The PDK used here is IHP SG13G2 with a modified .lib file: the timing, capacitance and power values were changed, while the .lef, .gds and wire RC files are unchanged. All results below are for the modified .lib, and differ from what the original PDK gives.

### src/rtl/ucsbece154b_perf_pkg.sv
// Shared definitions for the performance-counter bank: FSM encoding and event bit positions.
package ucsbece154b_perf_pkg;

  typedef enum logic [1:0] {
    IDLE    = 2'd0,
    RUN     = 2'd1,
    STOPPED = 2'd2
  } perf_state_t;

  localparam int unsigned EV_BRANCH    = 0;
  localparam int unsigned EV_BRANCH_OK = 1;
  localparam int unsigned EV_JUMP      = 2;
  localparam int unsigned EV_JUMP_OK   = 3;

  localparam int unsigned PC_W = 32;

endpackage

### src/rtl/ucsbece154b_sat_counter.sv
// Single event counter with sticky overflow; saturates or wraps depending on SATURATE.
module ucsbece154b_sat_counter #(
  parameter int unsigned WIDTH    = 32,
  parameter bit          SATURATE = 1'b1
) (
  input  logic             clk,
  input  logic             reset,
  input  logic             clr,
  input  logic             inc,
  output logic [WIDTH-1:0] q,
  output logic             ovf
);

  always_ff @(posedge clk) begin
    if (reset || clr) begin
      q   <= '0;
      ovf <= 1'b0;
    end else if (inc) begin
      if (&q) begin
        ovf <= 1'b1;
        if (!SATURATE) q <= '0;
      end else begin
        q <= q + WIDTH'(1);
      end
    end
  end

endmodule

### src/rtl/ucsbece154b_perf_counters.sv
// Event-counter bank for the pipelined core: per-event counters plus a cycle counter,
// stop-on-PC trigger, shadow snapshot registers and sticky overflow flags.
module ucsbece154b_perf_counters
  import ucsbece154b_perf_pkg::*;
#(
  parameter  int unsigned NUM_EVENTS = 4,
  parameter  int unsigned CNT_WIDTH  = 32,
  parameter  bit          SATURATE   = 1'b1,
  localparam int unsigned SEL_W      = $clog2(NUM_EVENTS + 1)
) (
  input  logic                  clk,
  input  logic                  reset,
  input  logic                  en_i,
  input  logic [NUM_EVENTS-1:0] event_i,
  input  logic [PC_W-1:0]       pc_i,
  input  logic                  stop_en_i,
  input  logic [PC_W-1:0]       stop_pc_i,
  input  logic                  clear_i,
  input  logic                  snap_i,
  input  logic [SEL_W-1:0]      rd_sel_i,
  output logic [CNT_WIDTH-1:0]  rd_data_o,
  output logic                  snap_valid_o,
  output logic                  running_o,
  output logic                  stopped_o,
  output logic [NUM_EVENTS:0]   overflow_o
);

  perf_state_t state_q, state_d;

  logic                 count_c;
  logic                 hit_c;
  logic [NUM_EVENTS:0]  inc_c;
  logic [CNT_WIDTH-1:0] cnt_q    [NUM_EVENTS+1];
  logic [CNT_WIDTH-1:0] nxt_c    [NUM_EVENTS+1];
  logic [CNT_WIDTH-1:0] shadow_q [NUM_EVENTS+1];

  assign count_c = en_i && (state_q != STOPPED);
  assign hit_c   = count_c && stop_en_i && (pc_i == stop_pc_i);
  // Top bit drives the cycle counter.
  assign inc_c   = {count_c, event_i & {NUM_EVENTS{count_c}}};

  for (genvar k = 0; k <= NUM_EVENTS; k++) begin : g_cnt
    ucsbece154b_sat_counter #(
      .WIDTH    (CNT_WIDTH),
      .SATURATE (SATURATE)
    ) u_cnt (
      .clk   (clk),
      .reset (reset),
      .clr   (clear_i),
      .inc   (inc_c[k]),
      .q     (cnt_q[k]),
      .ovf   (overflow_o[k])
    );
  end

  // Post-increment values, used when a trigger hit auto-loads the shadows.
  always_comb begin
    for (int unsigned k = 0; k <= NUM_EVENTS; k++) begin
      nxt_c[k] = cnt_q[k];
      if (inc_c[k]) begin
        if (&cnt_q[k]) nxt_c[k] = SATURATE ? cnt_q[k] : '0;
        else           nxt_c[k] = cnt_q[k] + CNT_WIDTH'(1);
      end
    end
  end

  always_comb begin
    state_d = state_q;
    if (clear_i)                 state_d = IDLE;
    else if (state_q == STOPPED) state_d = STOPPED;
    else if (hit_c)              state_d = STOPPED;
    else if (count_c)            state_d = RUN;
    else                         state_d = IDLE;
  end

  always_ff @(posedge clk) begin
    if (reset) begin
      state_q      <= IDLE;
      running_o    <= 1'b0;
      stopped_o    <= 1'b0;
      snap_valid_o <= 1'b0;
      for (int unsigned k = 0; k <= NUM_EVENTS; k++) shadow_q[k] <= '0;
    end else begin
      state_q   <= state_d;
      running_o <= (state_d == RUN);
      stopped_o <= (state_d == STOPPED);
      if (clear_i) begin
        snap_valid_o <= 1'b0;
        for (int unsigned k = 0; k <= NUM_EVENTS; k++) shadow_q[k] <= '0;
      end else if (hit_c) begin
        snap_valid_o <= 1'b1;
        shadow_q     <= nxt_c;
      end else if (snap_i) begin
        snap_valid_o <= 1'b1;
        shadow_q     <= cnt_q;
      end
    end
  end

  always_comb begin
    rd_data_o = '0;
    if (rd_sel_i <= SEL_W'(NUM_EVENTS)) rd_data_o = shadow_q[rd_sel_i];
  end

endmodule

### config.mk
export PLATFORM = ihp-sg13g2
export DESIGN_NAME = ucsbece154b_perf_counters
export DESIGN_NICKNAME = d
export VERILOG_FILES = /design/src/rtl/ucsbece154b_perf_pkg.sv /design/src/rtl/ucsbece154b_sat_counter.sv /design/src/rtl/ucsbece154b_perf_counters.sv
export SDC_FILE = /design/constraint.sdc
export NUM_CORES = 1
export LEC_CHECK = 0
export ABC_CLOCK_PERIOD_IN_PS = 1400
export BUFFER_PORTS_ARGS = -buffer_cell sg13g2_buf_4
export CORE_ASPECT_RATIO = 1.2
export CORE_MARGIN = 20
export CORE_UTILIZATION = 35
export CTS_BUF_LIST = sg13g2_buf_16
export CTS_CLUSTER_DIAMETER = 30
export DETAILED_ROUTE_END_ITERATION = 8
export GPL_ROUTABILITY_DRIVEN = 0
export LIB_FILES = /design/modified/sg13g2_stdcell_typ_1p20V_25C.lib
export PLACE_DENSITY = 0.49
export REMOVE_ABC_BUFFERS = 1
export SLEW_MARGIN = 15
export SYNTH_ARGS = -nofsm -noshare
export SYNTH_HDL_FRONTEND = slang
export SYNTH_SLANG_ARGS = --single-unit
export TNS_END_PERCENT = 100
### constraint.sdc
create_clock -name clk -period 1.4 [get_ports clk]
set_input_delay 0.07 -clock clk [delete_from_list [all_inputs] [get_ports clk]]
set_output_delay 0.07 -clock clk [all_outputs]
set_load 0.1 [all_outputs]
### ihp-sg13g2_excerpts/config.mk
# Some lines of ihp-sg13g2/config.mk
# The design's config.mk overrides what is set with ?=.
export DONT_USE_CELLS += \
sg13g2_lgcp_1 \
sg13g2_sighold \
sg13g2_slgcp_1 \
sg13g2_dfrbp_2
export CORE_MARGIN ?= 17.5
export PLACE_DENSITY ?= 0.65
export MIN_ROUTING_LAYER    ?= Metal2
export MAX_ROUTING_LAYER    ?= Metal5
### ihp-sg13g2_excerpts/tech.lef
# Some lines of ihp-sg13g2/lef/sg13g2_tech.lef
LAYER Metal1
  TYPE ROUTING ;
  DIRECTION HORIZONTAL ;
  PITCH 0.42 ;
  WIDTH 0.16 ;
END Metal1
LAYER Metal2
  TYPE ROUTING ;
  DIRECTION VERTICAL ;
  PITCH 0.48 ;
  WIDTH 0.20 ;
END Metal2
LAYER Metal3
  TYPE ROUTING ;
  DIRECTION HORIZONTAL ;
  PITCH 0.42 ;
  WIDTH 0.20 ;
END Metal3
LAYER Metal4
  TYPE ROUTING ;
  DIRECTION VERTICAL ;
  PITCH 0.48 ;
  WIDTH 0.20 ;
END Metal4
LAYER Metal5
  TYPE ROUTING ;
  DIRECTION HORIZONTAL ;
  PITCH 0.42 ;
  WIDTH 0.20 ;
END Metal5
# Some lines of ihp-sg13g2/lef/sg13g2_stdcell.lef
SITE CoreSite
  CLASS CORE ;
  SIZE 0.48 BY 3.78 ;
END CoreSite
### ihp-sg13g2_excerpts/setRC.tcl
# Some lines of ihp-sg13g2/setRC.tcl
# kohm/um and pF/um, for estimates until the routed wires are extracted.
set_layer_rc -layer Metal2 -resistance 2.53519E-03 -capacitance 1.69121E-04
set_layer_rc -layer Metal3 -resistance 1.54329E-03 -capacitance 1.82832E-04
set_layer_rc -layer Metal4 -resistance 6.31424E-04 -capacitance 1.66454E-04
set_layer_rc -layer Metal5 -resistance 6.84051E-04 -capacitance 8.57431E-05
set_wire_rc -signal -resistance 2.07259E-03 -capacitance 1.73072E-04
set_wire_rc -clock -resistance 2.48603E-03 -capacitance 1.44812E-04
### ihp-sg13g2_excerpts/modified/cells.lib
/* modified .lib: these are not the original PDK's values */
/* An excerpt, not the whole library; the values are the modified ones that the flow read. Cells:
   for some kinds of gate, the type with the most instances after synthesis. Some cells of the worst
   setup path after layout are included. Delay tables are given for some arcs of that path, cut to
   the rows and columns near its slews and loads. Further tables are examples, with their first few
   index points only. Everything else is left out. */
/* /design/modified/sg13g2_stdcell_typ_1p20V_25C.lib (modified) */
library (sg13g2_stdcell_typ_1p20V_25C) {
  delay_model : table_lookup;
  capacitive_load_unit (1,pf);
  leakage_power_unit : "1pW";
  time_unit : "1ns";
  voltage_unit : "1V";
  nom_voltage : 1.2;
  power_lut_template (POWER_7x7ds1) {
    variable_1 : input_transition_time;
    variable_2 : total_output_net_capacitance;
  }
  lu_table_template (TIMING_DELAY_7x7ds1) {
    variable_1 : input_net_transition;
    variable_2 : total_output_net_capacitance;
  }
  power_lut_template (passive_POWER_7x1ds1) {
    variable_1 : input_transition_time;
  }
  cell (sg13g2_a21oi_1) {
    area : 9.072;
    cell_leakage_power : 204.914;
    pin (Y) {
      direction : "output";
      function : "!((A1*A2)+B1)";
      max_capacitance : 0.3;
      timing () {
        related_pin : "A1";
        timing_sense : negative_unate;
        timing_type : combinational;
        cell_rise (TIMING_DELAY_7x7ds1) {
          index_1 ("0.0186, 0.0966");
          index_2 ("0.001, 0.0234, 0.039");
          values ( \
            "0.0379973, 0.144749, 0.217676", \
            "0.0588447, 0.171041, 0.244311" \
          );
        }
      }
    }
    pin (A1) {
      direction : "input";
      capacitance : 0.00367698;
      rise_capacitance : 0.00364282;
      fall_capacitance : 0.00371114;
    }
    pin (A2) {
      direction : "input";
      capacitance : 0.00372038;
      rise_capacitance : 0.0037769;
      fall_capacitance : 0.00366386;
    }
    pin (B1) {
      direction : "input";
      capacitance : 0.00351151;
      rise_capacitance : 0.00359754;
      fall_capacitance : 0.0034255;
    }
  }
  cell (sg13g2_and2_1) {
    area : 9.072;
    cell_leakage_power : 194.03;
    pin (X) {
      direction : "output";
      function : "(A*B)";
      max_capacitance : 0.3;
    }
    pin (A) {
      direction : "input";
      capacitance : 0.00261884;
      rise_capacitance : 0.0026207;
      fall_capacitance : 0.00261696;
    }
    pin (B) {
      direction : "input";
      capacitance : 0.0026122;
      rise_capacitance : 0.00266718;
      fall_capacitance : 0.00255722;
    }
  }
  cell (sg13g2_and3_1) {
    area : 12.7008;
    pin (X) {
      direction : "output";
      function : "(A*B*C)";
      max_capacitance : 0.3;
      timing () {
        related_pin : "A";
        timing_sense : positive_unate;
        timing_type : combinational;
        cell_rise (TIMING_DELAY_7x7ds1) {
          index_1 ("0.0186, 0.0966, 0.174");
          index_2 ("0.001, 0.0234, 0.039");
          values ( \
            "0.111476, 0.20523, 0.259744", \
            "0.150908, 0.245294, 0.300166", \
            "0.179613, 0.275902, 0.330801" \
          );
        }
      }
    }
    pin (A) {
      direction : "input";
      capacitance : 0.00261179;
      rise_capacitance : 0.00260446;
      fall_capacitance : 0.00261911;
    }
    pin (B) {
      direction : "input";
      capacitance : 0.00258984;
      rise_capacitance : 0.00263323;
      fall_capacitance : 0.00254646;
    }
    pin (C) {
      direction : "input";
      capacitance : 0.00259815;
      rise_capacitance : 0.00265391;
      fall_capacitance : 0.0025424;
    }
  }
  cell (sg13g2_buf_1) {
    area : 7.2576;
    cell_leakage_power : 225.047;
    pin (X) {
      direction : "output";
      function : "A";
      max_capacitance : 0.3;
    }
    pin (A) {
      direction : "input";
      capacitance : 0.00208232;
      rise_capacitance : 0.00210931;
      fall_capacitance : 0.00205533;
    }
  }
  cell (sg13g2_buf_16) {
    area : 45.36;
    pin (X) {
      direction : "output";
      function : "A";
      max_capacitance : 4.8;
      timing () {
        related_pin : "A";
        timing_sense : positive_unate;
        timing_type : combinational;
        cell_rise (TIMING_DELAY_7x7ds1) {
          index_1 ("0.0186, 0.0966, 0.174");
          index_2 ("0.001, 0.3744");
          values ( \
            "0.0548502, 0.127343", \
            "0.0917378, 0.1654", \
            "0.115665, 0.191304" \
          );
        }
      }
    }
    pin (A) {
      direction : "input";
      capacitance : 0.0156859;
      rise_capacitance : 0.0159489;
      fall_capacitance : 0.0154229;
    }
  }
  cell (sg13g2_dfrbpq_1) {
    area : 48.9888;
    cell_leakage_power : 1215.03;
    pin (Q) {
      direction : "output";
      function : "IQ";
      max_capacitance : 0.3;
      timing () {
        related_pin : "CLK";
        timing_sense : non_unate;
        timing_type : rising_edge;
        cell_rise (TIMING_DELAY_7x7ds1) {
          index_1 ("0.0186, 0.0966");
          index_2 ("0.001, 0.0234");
          values ( \
            "0.14537, 0.206047", \
            "0.180311, 0.241523" \
          );
        }
      }
    }
    pin (CLK) {
      direction : "input";
      capacitance : 0.0034621;
      rise_capacitance : 0.00371169;
      fall_capacitance : 0.00317091;
      internal_power () {
        rise_power (passive_POWER_7x1ds1) {
          index_1 ("0.0186, 0.0966, 0.174");
          values ( \
            "0.00695948, 0.00671611, 0.00673275" \
          );
        }
      }
    }
    pin (D) {
      direction : "input";
      capacitance : 0.00177452;
      rise_capacitance : 0.00176191;
      fall_capacitance : 0.00178715;
    }
    pin (RESET_B) {
      direction : "input";
      capacitance : 0.00635832;
      rise_capacitance : 0.00637074;
      fall_capacitance : 0.00634798;
    }
    ff (IQ,IQN) {
      clear : "RESET_B'";
      clocked_on : "CLK";
      next_state : "D";
    }
  }
  cell (sg13g2_inv_1) {
    area : 5.4432;
    cell_leakage_power : 161.288;
    pin (Y) {
      direction : "output";
      function : "!(A)";
      max_capacitance : 0.3;
      timing () {
        related_pin : "A";
        timing_sense : negative_unate;
        timing_type : combinational;
        cell_rise (TIMING_DELAY_7x7ds1) {
          index_1 ("0.0186, 0.0966, 0.174");
          index_2 ("0.001, 0.0234, 0.039");
          values ( \
            "0.0240607, 0.0993294, 0.14992", \
            "0.0466051, 0.149033, 0.20164", \
            "0.0578674, 0.188405, 0.247147" \
          );
        }
      }
    }
    pin (A) {
      direction : "input";
      capacitance : 0.00289612;
      rise_capacitance : 0.00294839;
      fall_capacitance : 0.00284387;
    }
  }
  cell (sg13g2_mux2_1) {
    area : 18.144;
    cell_leakage_power : 337.484;
    pin (X) {
      direction : "output";
      function : "(!S*A0)+(S*A1)";
      max_capacitance : 0.3;
      timing () {
        related_pin : "A0";
        timing_sense : positive_unate;
        timing_type : combinational;
        cell_rise (TIMING_DELAY_7x7ds1) {
          index_1 ("0.0186, 0.0966, 0.174");
          index_2 ("0.001, 0.0234");
          values ( \
            "0.0660981, 0.125182", \
            "0.0958103, 0.155173", \
            "0.116029, 0.176139" \
          );
        }
      }
      internal_power () {
        related_pin : "S";
        rise_power (POWER_7x7ds1) {
          index_1 ("0.0186, 0.0966, 0.174");
          index_2 ("0.001, 0.0234");
          values ( \
            "0.00780602, 0.00813334", \
            "0.00772747, 0.00803819", \
            "0.00770064, 0.00795047" \
          );
        }
      }
    }
    pin (A0) {
      direction : "input";
      capacitance : 0.00305861;
      rise_capacitance : 0.00310531;
      fall_capacitance : 0.00301189;
    }
    pin (A1) {
      direction : "input";
      capacitance : 0.00317307;
      rise_capacitance : 0.00321959;
      fall_capacitance : 0.00312655;
    }
    pin (S) {
      direction : "input";
      capacitance : 0.00555534;
      rise_capacitance : 0.00560625;
      fall_capacitance : 0.00550443;
    }
  }
  cell (sg13g2_nand2b_1) {
    area : 9.072;
    pin (Y) {
      direction : "output";
      function : "!(!A_N*B)";
      max_capacitance : 0.3;
      timing () {
        related_pin : "A_N";
        timing_sense : positive_unate;
        timing_type : combinational;
        cell_rise (TIMING_DELAY_7x7ds1) {
          index_1 ("0.0186, 0.0966");
          index_2 ("0.001, 0.0234");
          values ( \
            "0.0666751, 0.150481", \
            "0.109365, 0.193901" \
          );
        }
      }
    }
    pin (A_N) {
      direction : "input";
      capacitance : 0.00251124;
      rise_capacitance : 0.00254475;
      fall_capacitance : 0.00247773;
    }
    pin (B) {
      direction : "input";
      capacitance : 0.00338841;
      rise_capacitance : 0.00352096;
      fall_capacitance : 0.00325588;
    }
  }
  cell (sg13g2_nand4_1) {
    area : 10.8864;
    cell_leakage_power : 215.194;
    pin (Y) {
      direction : "output";
      function : "!(A*B*C*D)";
      max_capacitance : 0.3;
    }
    pin (A) {
      direction : "input";
      capacitance : 0.00321555;
      rise_capacitance : 0.00325077;
      fall_capacitance : 0.00318033;
    }
    pin (B) {
      direction : "input";
      capacitance : 0.00337158;
      rise_capacitance : 0.00347982;
      fall_capacitance : 0.00326333;
    }
    pin (C) {
      direction : "input";
      capacitance : 0.00339256;
      rise_capacitance : 0.00351503;
      fall_capacitance : 0.00327009;
    }
    pin (D) {
      direction : "input";
      capacitance : 0.00335926;
      rise_capacitance : 0.00349582;
      fall_capacitance : 0.00322271;
    }
  }
  cell (sg13g2_nor2_1) {
    area : 7.2576;
    cell_leakage_power : 104.484;
    pin (Y) {
      direction : "output";
      function : "!(A+B)";
      max_capacitance : 0.3;
      internal_power () {
        related_pin : "B";
        rise_power (POWER_7x7ds1) {
          index_1 ("0.0186, 0.0966");
          index_2 ("0.001, 0.0234");
          values ( \
            "0.00171762, 0.00203889", \
            "0.00165348, 0.00184412" \
          );
        }
      }
    }
    pin (A) {
      direction : "input";
      capacitance : 0.00367922;
      rise_capacitance : 0.00364474;
      fall_capacitance : 0.00371371;
    }
    pin (B) {
      direction : "input";
      capacitance : 0.00353206;
      rise_capacitance : 0.00362125;
      fall_capacitance : 0.00344286;
    }
  }
  cell (sg13g2_nor3_2) {
    area : 16.3296;
    pin (Y) {
      direction : "output";
      function : "!(A+B+C)";
      max_capacitance : 0.6;
      timing () {
        related_pin : "B";
        timing_sense : negative_unate;
        timing_type : combinational;
        cell_fall (TIMING_DELAY_7x7ds1) {
          index_1 ("0.0186, 0.0966");
          index_2 ("0.001, 0.0468");
          values ( \
            "0.0218368, 0.0663918", \
            "0.0445305, 0.105764" \
          );
        }
      }
    }
    pin (A) {
      direction : "input";
      capacitance : 0.00696922;
      rise_capacitance : 0.00688963;
      fall_capacitance : 0.00704882;
    }
    pin (B) {
      direction : "input";
      capacitance : 0.00695968;
      rise_capacitance : 0.00695768;
      fall_capacitance : 0.00696166;
    }
    pin (C) {
      direction : "input";
      capacitance : 0.00674194;
      rise_capacitance : 0.00694921;
      fall_capacitance : 0.00653465;
    }
  }
  cell (sg13g2_o21ai_1) {
    area : 9.072;
    cell_leakage_power : 277.342;
    pin (Y) {
      direction : "output";
      function : "!((A1+A2)*B1)";
      max_capacitance : 0.3;
      timing () {
        related_pin : "A1";
        timing_sense : negative_unate;
        timing_type : combinational;
        cell_rise (TIMING_DELAY_7x7ds1) {
          index_1 ("0.0186, 0.0966, 0.174");
          index_2 ("0.001, 0.0234");
          values ( \
            "0.070852, 0.237045", \
            "0.101069, 0.271394", \
            "0.120717, 0.300791" \
          );
        }
      }
    }
    pin (A1) {
      direction : "input";
      capacitance : 0.00330412;
      rise_capacitance : 0.0033949;
      fall_capacitance : 0.00321334;
    }
    pin (A2) {
      direction : "input";
      capacitance : 0.00327379;
      rise_capacitance : 0.00345699;
      fall_capacitance : 0.00309059;
    }
    pin (B1) {
      direction : "input";
      capacitance : 0.00314544;
      rise_capacitance : 0.00323363;
      fall_capacitance : 0.00305725;
    }
  }
  cell (sg13g2_or2_1) {
    area : 9.072;
    cell_leakage_power : 286.089;
    pin (X) {
      direction : "output";
      function : "(A+B)";
      max_capacitance : 0.3;
      timing () {
        related_pin : "A";
        timing_sense : positive_unate;
        timing_type : combinational;
        cell_rise (TIMING_DELAY_7x7ds1) {
          index_1 ("0.0186, 0.0966, 0.174");
          index_2 ("0.001, 0.0234");
          values ( \
            "0.042275, 0.0917557", \
            "0.0701478, 0.120021", \
            "0.0881227, 0.138648" \
          );
        }
      }
    }
    pin (A) {
      direction : "input";
      capacitance : 0.00222187;
      rise_capacitance : 0.00221337;
      fall_capacitance : 0.00223037;
    }
    pin (B) {
      direction : "input";
      capacitance : 0.00206741;
      rise_capacitance : 0.00211406;
      fall_capacitance : 0.00202074;
    }
  }
  cell (sg13g2_tiehi) {
    area : 7.2576;
    cell_leakage_power : 143.423;
    pin (L_HI) {
      direction : "output";
      function : "1";
    }
  }
  cell (sg13g2_xnor2_1) {
    area : 14.5152;
    cell_leakage_power : 327.209;
    pin (Y) {
      direction : "output";
      function : "!(A^B)";
      max_capacitance : 0.3;
      timing () {
        related_pin : "A";
        timing_sense : non_unate;
        timing_type : combinational;
        cell_rise (TIMING_DELAY_7x7ds1) {
          index_1 ("0.0186, 0.0966");
          index_2 ("0.001, 0.0234");
          values ( \
            "0.042429, 0.145404", \
            "0.0639115, 0.170495" \
          );
        }
      }
    }
    pin (A) {
      direction : "input";
      capacitance : 0.00483474;
      rise_capacitance : 0.00486328;
      fall_capacitance : 0.0048062;
    }
    pin (B) {
      direction : "input";
      capacitance : 0.00437595;
      rise_capacitance : 0.00439426;
      fall_capacitance : 0.00435763;
    }
  }
}
(results with the modified .lib)
* Word-level counts from Yosys, hierarchy flattened
Index checks and enable logic that the tools add are counted.
** Cells by class
- Add/subtract/negate cells :: 5
- Order comparisons :: 2
- Equality and inequality tests :: 5
- Mux-type cells :: 22
- Bitwise gates (word level) :: 2
- Reductions and logical operators :: 16
** Operator list (number)
- $mux 32 :: 13
- $mux 160 :: 2
- $reduce_and 33->1 :: 5
- $add 32x1->32 const B :: 5
- $reduce_and 32->1 :: 5
- $bmux 32 s3 :: 1
- $eq 32x32->1 :: 1
- $mux 2 :: 3
- $and 4x4->4 :: 1
- $eq 2x2->1 const B :: 2
- $ge 4x4->1 const B :: 1
- $not 3->4 :: 1
- $le 3x3->1 const B :: 1
- $logic_and 1x1->1 :: 3
- $mux 1 :: 3
- $eq 2x1->1 const B :: 1
- $ne 2x2->1 const B :: 1
- $reduce_bool 2->1 :: 1
- $reduce_or 2->1 :: 1
- $logic_or 1x1->1 :: 1
** Word-level totals
- Bits in registers :: 330
- Input bits :: 77
- Word-level logic and storage cells :: 71

* Longest topological paths before layout
- Word-level depth :: 8
- Gate-level depth with buffers :: 12
- Gate-level depth less buffers :: 6

* By module
From an unflattened synthesis, not the netlist that was laid out.
** Unflattened totals
- Cells, all modules :: 2278
- Area, all modules :: 36705.9 um^2
** By module, submodules not included
- ucsbece154b_perf_counters :: instances 1, cells an instance 1283, area an instance 20158.6 um^2, sequential area each 7985.2 um^2
- ucsbece154b_sat_counter :: instances 5, cells an instance 199, area an instance 3309.5 um^2, sequential area each 1616.6 um^2

* Worst setup path before layout
No wires, ideal clock.
- Kind :: reg-to-reg
- From :: register state_q[0]
- To :: register shadow_q[159] (netlist bit)
- Data arrival time :: 1.715 ns
- Data required time :: 1.280 ns
- Path slack :: -0.435 ns
- Stages on the path, launching flop included :: 10
- Cells stage by stage :: dfrbpq_1 > nand2b_1 > buf_2 > and4_1 > buf_1 > and3_1 > buf_2 > and4_1 > o21ai_1 > o21ai_1
** Between the ends
- Longest elaborated chain between the ends :: 5
- Elaborated cells on any way between the ends :: 8
- Classes of those cells :: eq/ne: 1; mux: 2; bitwise: 1; reduce/logical: 4
** RTL lines
- start, declared :: RTL line ucsbece154b_perf_counters.sv:28 : perf_state_t state_q, state_d;
- start signal, assigned :: RTL line ucsbece154b_perf_counters.sv:84 : state_q <= state_d;
- $ne 2x2->1 (*) :: RTL line ucsbece154b_perf_counters.sv:37 : assign count_c = en_i && (state_q != STOPPED);
- $logic_and 1x1->1 (*) :: RTL line ucsbece154b_perf_counters.sv:37
- $and 4x4->4 / $logic_and 1x1->1 (equally long branches) :: RTL line ucsbece154b_perf_counters.sv:40, ucsbece154b_perf_counters.sv:38
- $mux 32 / $logic_and 1x1->1 (equally long branches)
- $mux 160 / $reduce_bool 2->1 (equally long branches)
- end signal, assigned :: RTL line ucsbece154b_perf_counters.sv:92 : shadow_q <= nxt_c;
- end signal, assigned :: RTL line ucsbece154b_perf_counters.sv:95 : shadow_q <= cnt_q;
- end, declared :: RTL line ucsbece154b_perf_counters.sv:35 : logic [CNT_WIDTH-1:0] shadow_q [NUM_EVENTS+1];
Mark *: on every way between the ends. The rest lies on a longest branch, timed or not.
A chain may end at the register's enable or synchronous reset.

* Final worst setup path
- From :: register state_q[0]
- To :: register shadow_q[49] (netlist bit)
** Between the ends
- Longest elaborated chain between the ends :: 5
- Elaborated cells on any way between the ends :: 8
- Classes of those cells :: eq/ne: 1; mux: 2; bitwise: 1; reduce/logical: 4
** RTL lines (RTL line)
- $ne 2x2->1 (*) :: ucsbece154b_perf_counters.sv:37
- $logic_and 1x1->1 (*) :: ucsbece154b_perf_counters.sv:37
- $and 4x4->4 / $logic_and 1x1->1 (equally long branches) :: ucsbece154b_perf_counters.sv:40, ucsbece154b_perf_counters.sv:38
- $mux 32 / $logic_and 1x1->1 (equally long branches) :: ucsbece154b_perf_counters.sv:60, ucsbece154b_perf_counters.sv:38
- $mux 160 / $reduce_bool 2->1 (equally long branches)
Marks and branches as above.

* Use of the excerpt's cells after synthesis
** Instances and area
- nor2_1 :: number 341, total area 2474.8 um^2
- dfrbpq_1 :: number 328, total area 16068.3 um^2
- buf_1 :: number 200, total area 1451.5 um^2
- mux2_1 :: number 154, total area 2794.2 um^2
- a21oi_1 :: number 118, total area 1070.5 um^2
- xnor2_1 :: number 81, total area 1175.7 um^2
- nand4_1 :: number 81, total area 881.8 um^2
- inv_1 :: number 67, total area 364.7 um^2
- and2_1 :: number 65, total area 589.7 um^2
- o21ai_1 :: number 59, total area 535.2 um^2
- and3_1 :: number 50, total area 635.0 um^2
- or2_1 :: number 19, total area 172.4 um^2
- nand2b_1 :: number 17, total area 154.2 um^2
- nor3_2 :: number 3, total area 49.0 um^2
- buf_16 :: number 2, total area 90.7 um^2
- tiehi :: number 1, total area 7.3 um^2
- other types (21) :: number 737, total area 8455.6 um^2
- total :: number 2323, total area 36970.7 um^2

* Slew, load and delay along the final worst setup path
With extracted wires. A load is pins plus wire; the timer also models wire resistance, so a delay can differ from the table's value at that load.
** Launch
- Kind :: reg-to-reg
- Clock arrival at the launching flip-flop :: 0.3174 ns
** Arcs
- dfrbpq_1 :: arc CLK -> Q, edges rise -> rise, wire delay to the input 0.0000 ns, slew at the input 0.0204 ns, fanout 2, load capacitance 0.0084 pF, cell delay 0.1661 ns, output arrival 0.4835 ns
- nand2b_1 :: arc A_N -> Y, edges rise -> rise, wire delay to the input 0.0001 ns, slew at the input 0.0408 ns, fanout 1, load capacitance 0.0118 pF, cell delay 0.1191 ns, output arrival 0.6027 ns
- buf_8 :: arc A -> X, edges rise -> rise, wire delay to the input 0.0002 ns, slew at the input 0.0808 ns, fanout 5, load capacitance 0.0289 pF, cell delay 0.0950 ns, output arrival 0.6978 ns
- nand3_1 :: arc A -> Y, edges rise -> fall, wire delay to the input 0.0002 ns, slew at the input 0.0292 ns, fanout 1, load capacitance 0.0105 pF, cell delay 0.1357 ns, output arrival 0.8337 ns
- nor3_2 :: arc B -> Y, edges fall -> rise, wire delay to the input 0.0001 ns, slew at the input 0.1393 ns, fanout 2, load capacitance 0.0063 pF, cell delay 0.1027 ns, output arrival 0.9365 ns
- buf_1 :: arc A -> X, edges rise -> rise, wire delay to the input 0.0000 ns, slew at the input 0.0821 ns, fanout 1, load capacitance 0.0077 pF, cell delay 0.0947 ns, output arrival 1.0312 ns
- and4_2 :: arc B -> X, edges rise -> rise, wire delay to the input 0.0001 ns, slew at the input 0.0412 ns, fanout 1, load capacitance 0.0088 pF, cell delay 0.2254 ns, output arrival 1.2568 ns
- buf_8 :: arc A -> X, edges rise -> rise, wire delay to the input 0.0001 ns, slew at the input 0.0672 ns, fanout 3, load capacitance 0.0492 pF, cell delay 0.0962 ns, output arrival 1.3530 ns
- buf_16 :: arc A -> X, edges rise -> rise, wire delay to the input 0.0008 ns, slew at the input 0.0374 ns, fanout 7, load capacitance 0.1651 pF, cell delay 0.0930 ns, output arrival 1.4470 ns
- buf_16 :: arc A -> X, edges rise -> rise, wire delay to the input 0.0031 ns, slew at the input 0.0532 ns, fanout 1, load capacitance 0.0188 pF, cell delay 0.0747 ns, output arrival 1.5248 ns
- buf_16 :: arc A -> X, edges rise -> rise, wire delay to the input 0.0003 ns, slew at the input 0.0199 ns, fanout 7, load capacitance 0.0526 pF, cell delay 0.0650 ns, output arrival 1.5901 ns
- and3_1 :: arc A -> X, edges rise -> rise, wire delay to the input 0.0016 ns, slew at the input 0.0258 ns, fanout 1, load capacitance 0.0108 pF, cell delay 0.1562 ns, output arrival 1.7478 ns
- nor3_2 :: arc B -> Y, edges rise -> fall, wire delay to the input 0.0002 ns, slew at the input 0.0748 ns, fanout 1, load capacitance 0.0049 pF, cell delay 0.0429 ns, output arrival 1.7910 ns
** At the end point
- Data arrival time :: 1.7910 ns
- Data required time :: 1.6088 ns
- Path slack :: -0.1822 ns

(results with the modified .lib)
==> reports/results.tsv <==
metric	value	unit
wl on Metal2	53600	um
critical path data arrival time	1.79	ns
fin crit period	1.58	ns
leakage power figure	8110	nW
Die ar.	133000	um^2
Inst Count DP	3060	
Initial Util	35.5	%
Die Wd	337	um
flops & latches, synth	328	
XOR/XNOR Fraction of Synth Area	4.20	%
# setup viols final	226	
Num Clock Sinks	328	
Critical Path Start Type	flip-flop	
number of maximum-capacitance violations	0	
drt pass-1 iters	4	
post-route design area	57000	um^2
Layout Nets	3381	
clock-pin slew on the worst setup and hold paths	0.02	ns
GR Overflow Total	0	
vias in the first global route	19475	
antenna-violating nets left	0	
Worst-Skew Late Latency	0.32	ns
Crit Path Category	flip-flop to flip-flop	
max-fanout violation count	1	
average size of a mapped cell	15.9	um^2
Yosys warnings	1	
Tightest Hold Check Type	input port to flip-flop	
Final Non-Filler Cells	3391	
CP max stage delay	0.23	ns
initial antenna violation count	1	
root buffer cell	buf_16	
wire length on Metal4	3930	um
Setup crit end kind	flip-flop	
Setup Skew	0.0120	ns
final setup margin	-0.182	ns
io pins	117	
detailed-placement wirelength estimate	76100	um
total number of vias	19368	
P&R area growth vs syn	54.0	%
largest net degree at the start of global routing	17	
post-DR wirelength/cell	29.1	um
Clock H-tree levels	4	
main flop type after synthesis	dfrbpq_1	
simple-gate share of the synthesized area	25.1	%
Port-buffer cells	116	
CP Cell Sequence	nand2b_1 > buf_8 > nand3_1 > nor3_2 > buf_1 > and4_2 > buf_8 > buf_16 > buf_16 > buf_16 > and3_1 > nor3_2	
P per Cell Area	439	nW/um^2
Final period util	113	%
# rows	93	
Reg2Reg Capture Point	shadow_q[49]$_SDFFE_PP0P_	
mux contribution to synthesized area	10.9	%
Max Root-Sink Buffers	3	
Final Max Slew Viols	0	
DR DRC count	0	
Post-Route WL	98600	um
Min-Delay Path Depth	4	
Initial DRC Count	1069	
GRT Util Overall	9.31	%
FILL cells	5637	
CORE AREA	104000	um^2
R2R Path Start	state_q[0]$_SDFF_PP0_	
Final Util	54.7	%
final hold vios	0	
Worst Path Required	1.61	ns
Post-DP Area	44100	um^2
worst-path fanout max	7	
Metal3 Wirelength	41000	um
ant diodes	0	
post-synthesis cell count	2323	
VDD IR max	17200	uV
Synth Cell Area	37000	um^2
R2R Setup Slk	-0.18	ns
Compound-Gate Fraction of Synth Area	6.69	%
largest family of logic cells by synthesized area	simple AND/OR/NAND/NOR gates	
worst reg-to-reg path cell count	12	
failing checks	fanout limit, setup timing	
Tapcells	0	
Slew @ Worst Pin	0.393	ns
Netlist cell types	37	
hold_sp	reset	
Seq/Total Area, Yosys	43.5	%
crit-path most repeated cell	buf_16	
f_max	0.632	GHz
status	complete, but fails checks	
unrepaired setup endpoints after global routing	yes	
Slew headroom	84.3	%
WHS Endpoint	g_cnt[1].u_cnt.q[25]$_SDFF_PP0_	
CTS tree	done	
fraction of layout cells with a size suffix above 1	28.3	%
global-route wire length before repair	144000	um
CTS buffer count	119	
die height	396	um
slowest library cell on the worst path	and4_2	
Avg Vias per Cell	5.71	
-- worst max path at each step --
stage	start	endpoint	slack, ns	cells after the start
5_1_grt	state_q[0]$_SDFF_PP0_	shadow_q[127]$_SDFFE_PP0P_	-0.26	11
6_report	state_q[0]$_SDFF_PP0_	shadow_q[49]$_SDFFE_PP0P_	-0.18	12
2_1_floorplan	state_q[0]$_SDFF_PP0_	shadow_q[20]$_SDFFE_PP0P_	-5.19	6
3_5_place_dp	g_cnt[0].u_cnt.q[11]$_SDFF_PP0_	shadow_q[147]$_SDFFE_PP0P_	-0.33	12
3_3_place_gp	g_cnt[3].u_cnt.q[8]$_SDFF_PP0_	shadow_q[49]$_SDFFE_PP0P_	-0.27	7
4_1_cts	g_cnt[0].u_cnt.q[10]$_SDFF_PP0_	shadow_q[147]$_SDFFE_PP0P_	-0.15	12
-- logic make-up (layout without fill, tap and decap cells) --
group           count (synthesis)  count (layout)
flops                         328             328
mux                           186             186
simple gates                 1029            1029
xor+xnor                      107             107
compound gates                250             250
buf+inv                       422            1163
other cells                     1             328
-- flip-flops by register name (all words and copies together) (netlist names) --
signal / cells
g_cnt.u_cnt.q: 160
shadow_q: 160
g_cnt.u_cnt.ovf: 5
snap_valid_o: 1
state_q: 1
stopped_o: 1
-- power breakdown --
group / switching [W] / internal [W] / total [W]
registers: 0.0000102 / 0.00803 / 0.00804
logic: 0.000582 / 0.000368 / 0.000951
clock network: 0.00506 / 0.0110 / 0.0160
-- area by class of cell --
cell class / count / area (um^2) / share of cell area, %
flip-flops and latches: 328 / 16100 / 28.3
inverters: 67 / 367 / 0.644
multi-input cells: 1572 / 19100 / 33.5
clock inverters: 76 / 593 / 1.04
clock buffers: 132 / 5990 / 10.5
tie cells: 328 / 2380 / 4.18
repair buffers: 888 / 12400 / 21.8
-- routing by layer --
metal   track usage [%]  vias up  share of wire, %
Metal1                -     9974                 -
Metal2             23.6     8867                54
Metal3             14.2      523                42
Metal4            0.294        4               4.0
Metal5                0        -             0.018
-- placed cells by master, fill, tap and decap left out, types with 60 or more instances in the layout --
master    netlist  layout
buf_4          19     150
nor2_1        341     252
nor3_1        216      87
buf_1         200     451
xnor2_1        81      81
buf_16          2     209
nand3_1        80      80
and2_1         65      60
nor3_2          3     132
buf_8          12     109
mux2_1        154     153
tiehi           1     328
buf_2         122     101
dfrbpq_1      328     309
nor2_2          0      89
nand4_1        81      81
inv_1          67      91
a21oi_1       118      80
-- through the flow --
stage | TNS (ns) | hold slack (ns) | setup slack [ns] | total power (W)
final | -19.41 | 0.0626 | -0.182 | 0.0250
after global routing | -42.38 | 0.0309 | -0.259 | 0.0257
after CTS | -18.86 | 0.0269 | -0.149 | 0.0251
after detailed placement | -32.96 | 0.271 | -0.327 | 0.00901
after global placement | -30.82 | 0.269 | -0.274 | 0.00900
after floorplan | -851.02 | 0.191 | -5.19 | 0.00852
-- critical path, delay by kind of cell (launching register included) --
family,cells,cell delay (ns)
buffers and inverters,6,0.51
flip-flops,1,0.17
AND/OR/NAND/NOR,6,0.79
-- synthesized netlist by cell type, types with 34 or more instances --
cell,number,area share (%)
nor2_1,341,6.7
dfrbpq_1,328,43
nor3_1,216,5.3
buf_1,200,3.9
mux2_1,154,7.6
buf_2,122,3.0
a21oi_1,118,2.9
nand4_1,81,2.4
xnor2_1,81,3.2
nand3_1,80,2.0
inv_1,67,0.99
and2_1,65,1.6
nand2_1,63,1.2
o21ai_1,59,1.4
and3_1,50,1.7
a22oi_1,36,1.1
a21o_1,34,1.2
-- repair_timing --
item                                    CTS  global route
setup buffers                            58            84
hold buffers                              0             0
endpoints found under the setup margin  293           312
pin swaps                               170           221
gates resized for setup                 296           368
Power figures use the tool's default switching activity.
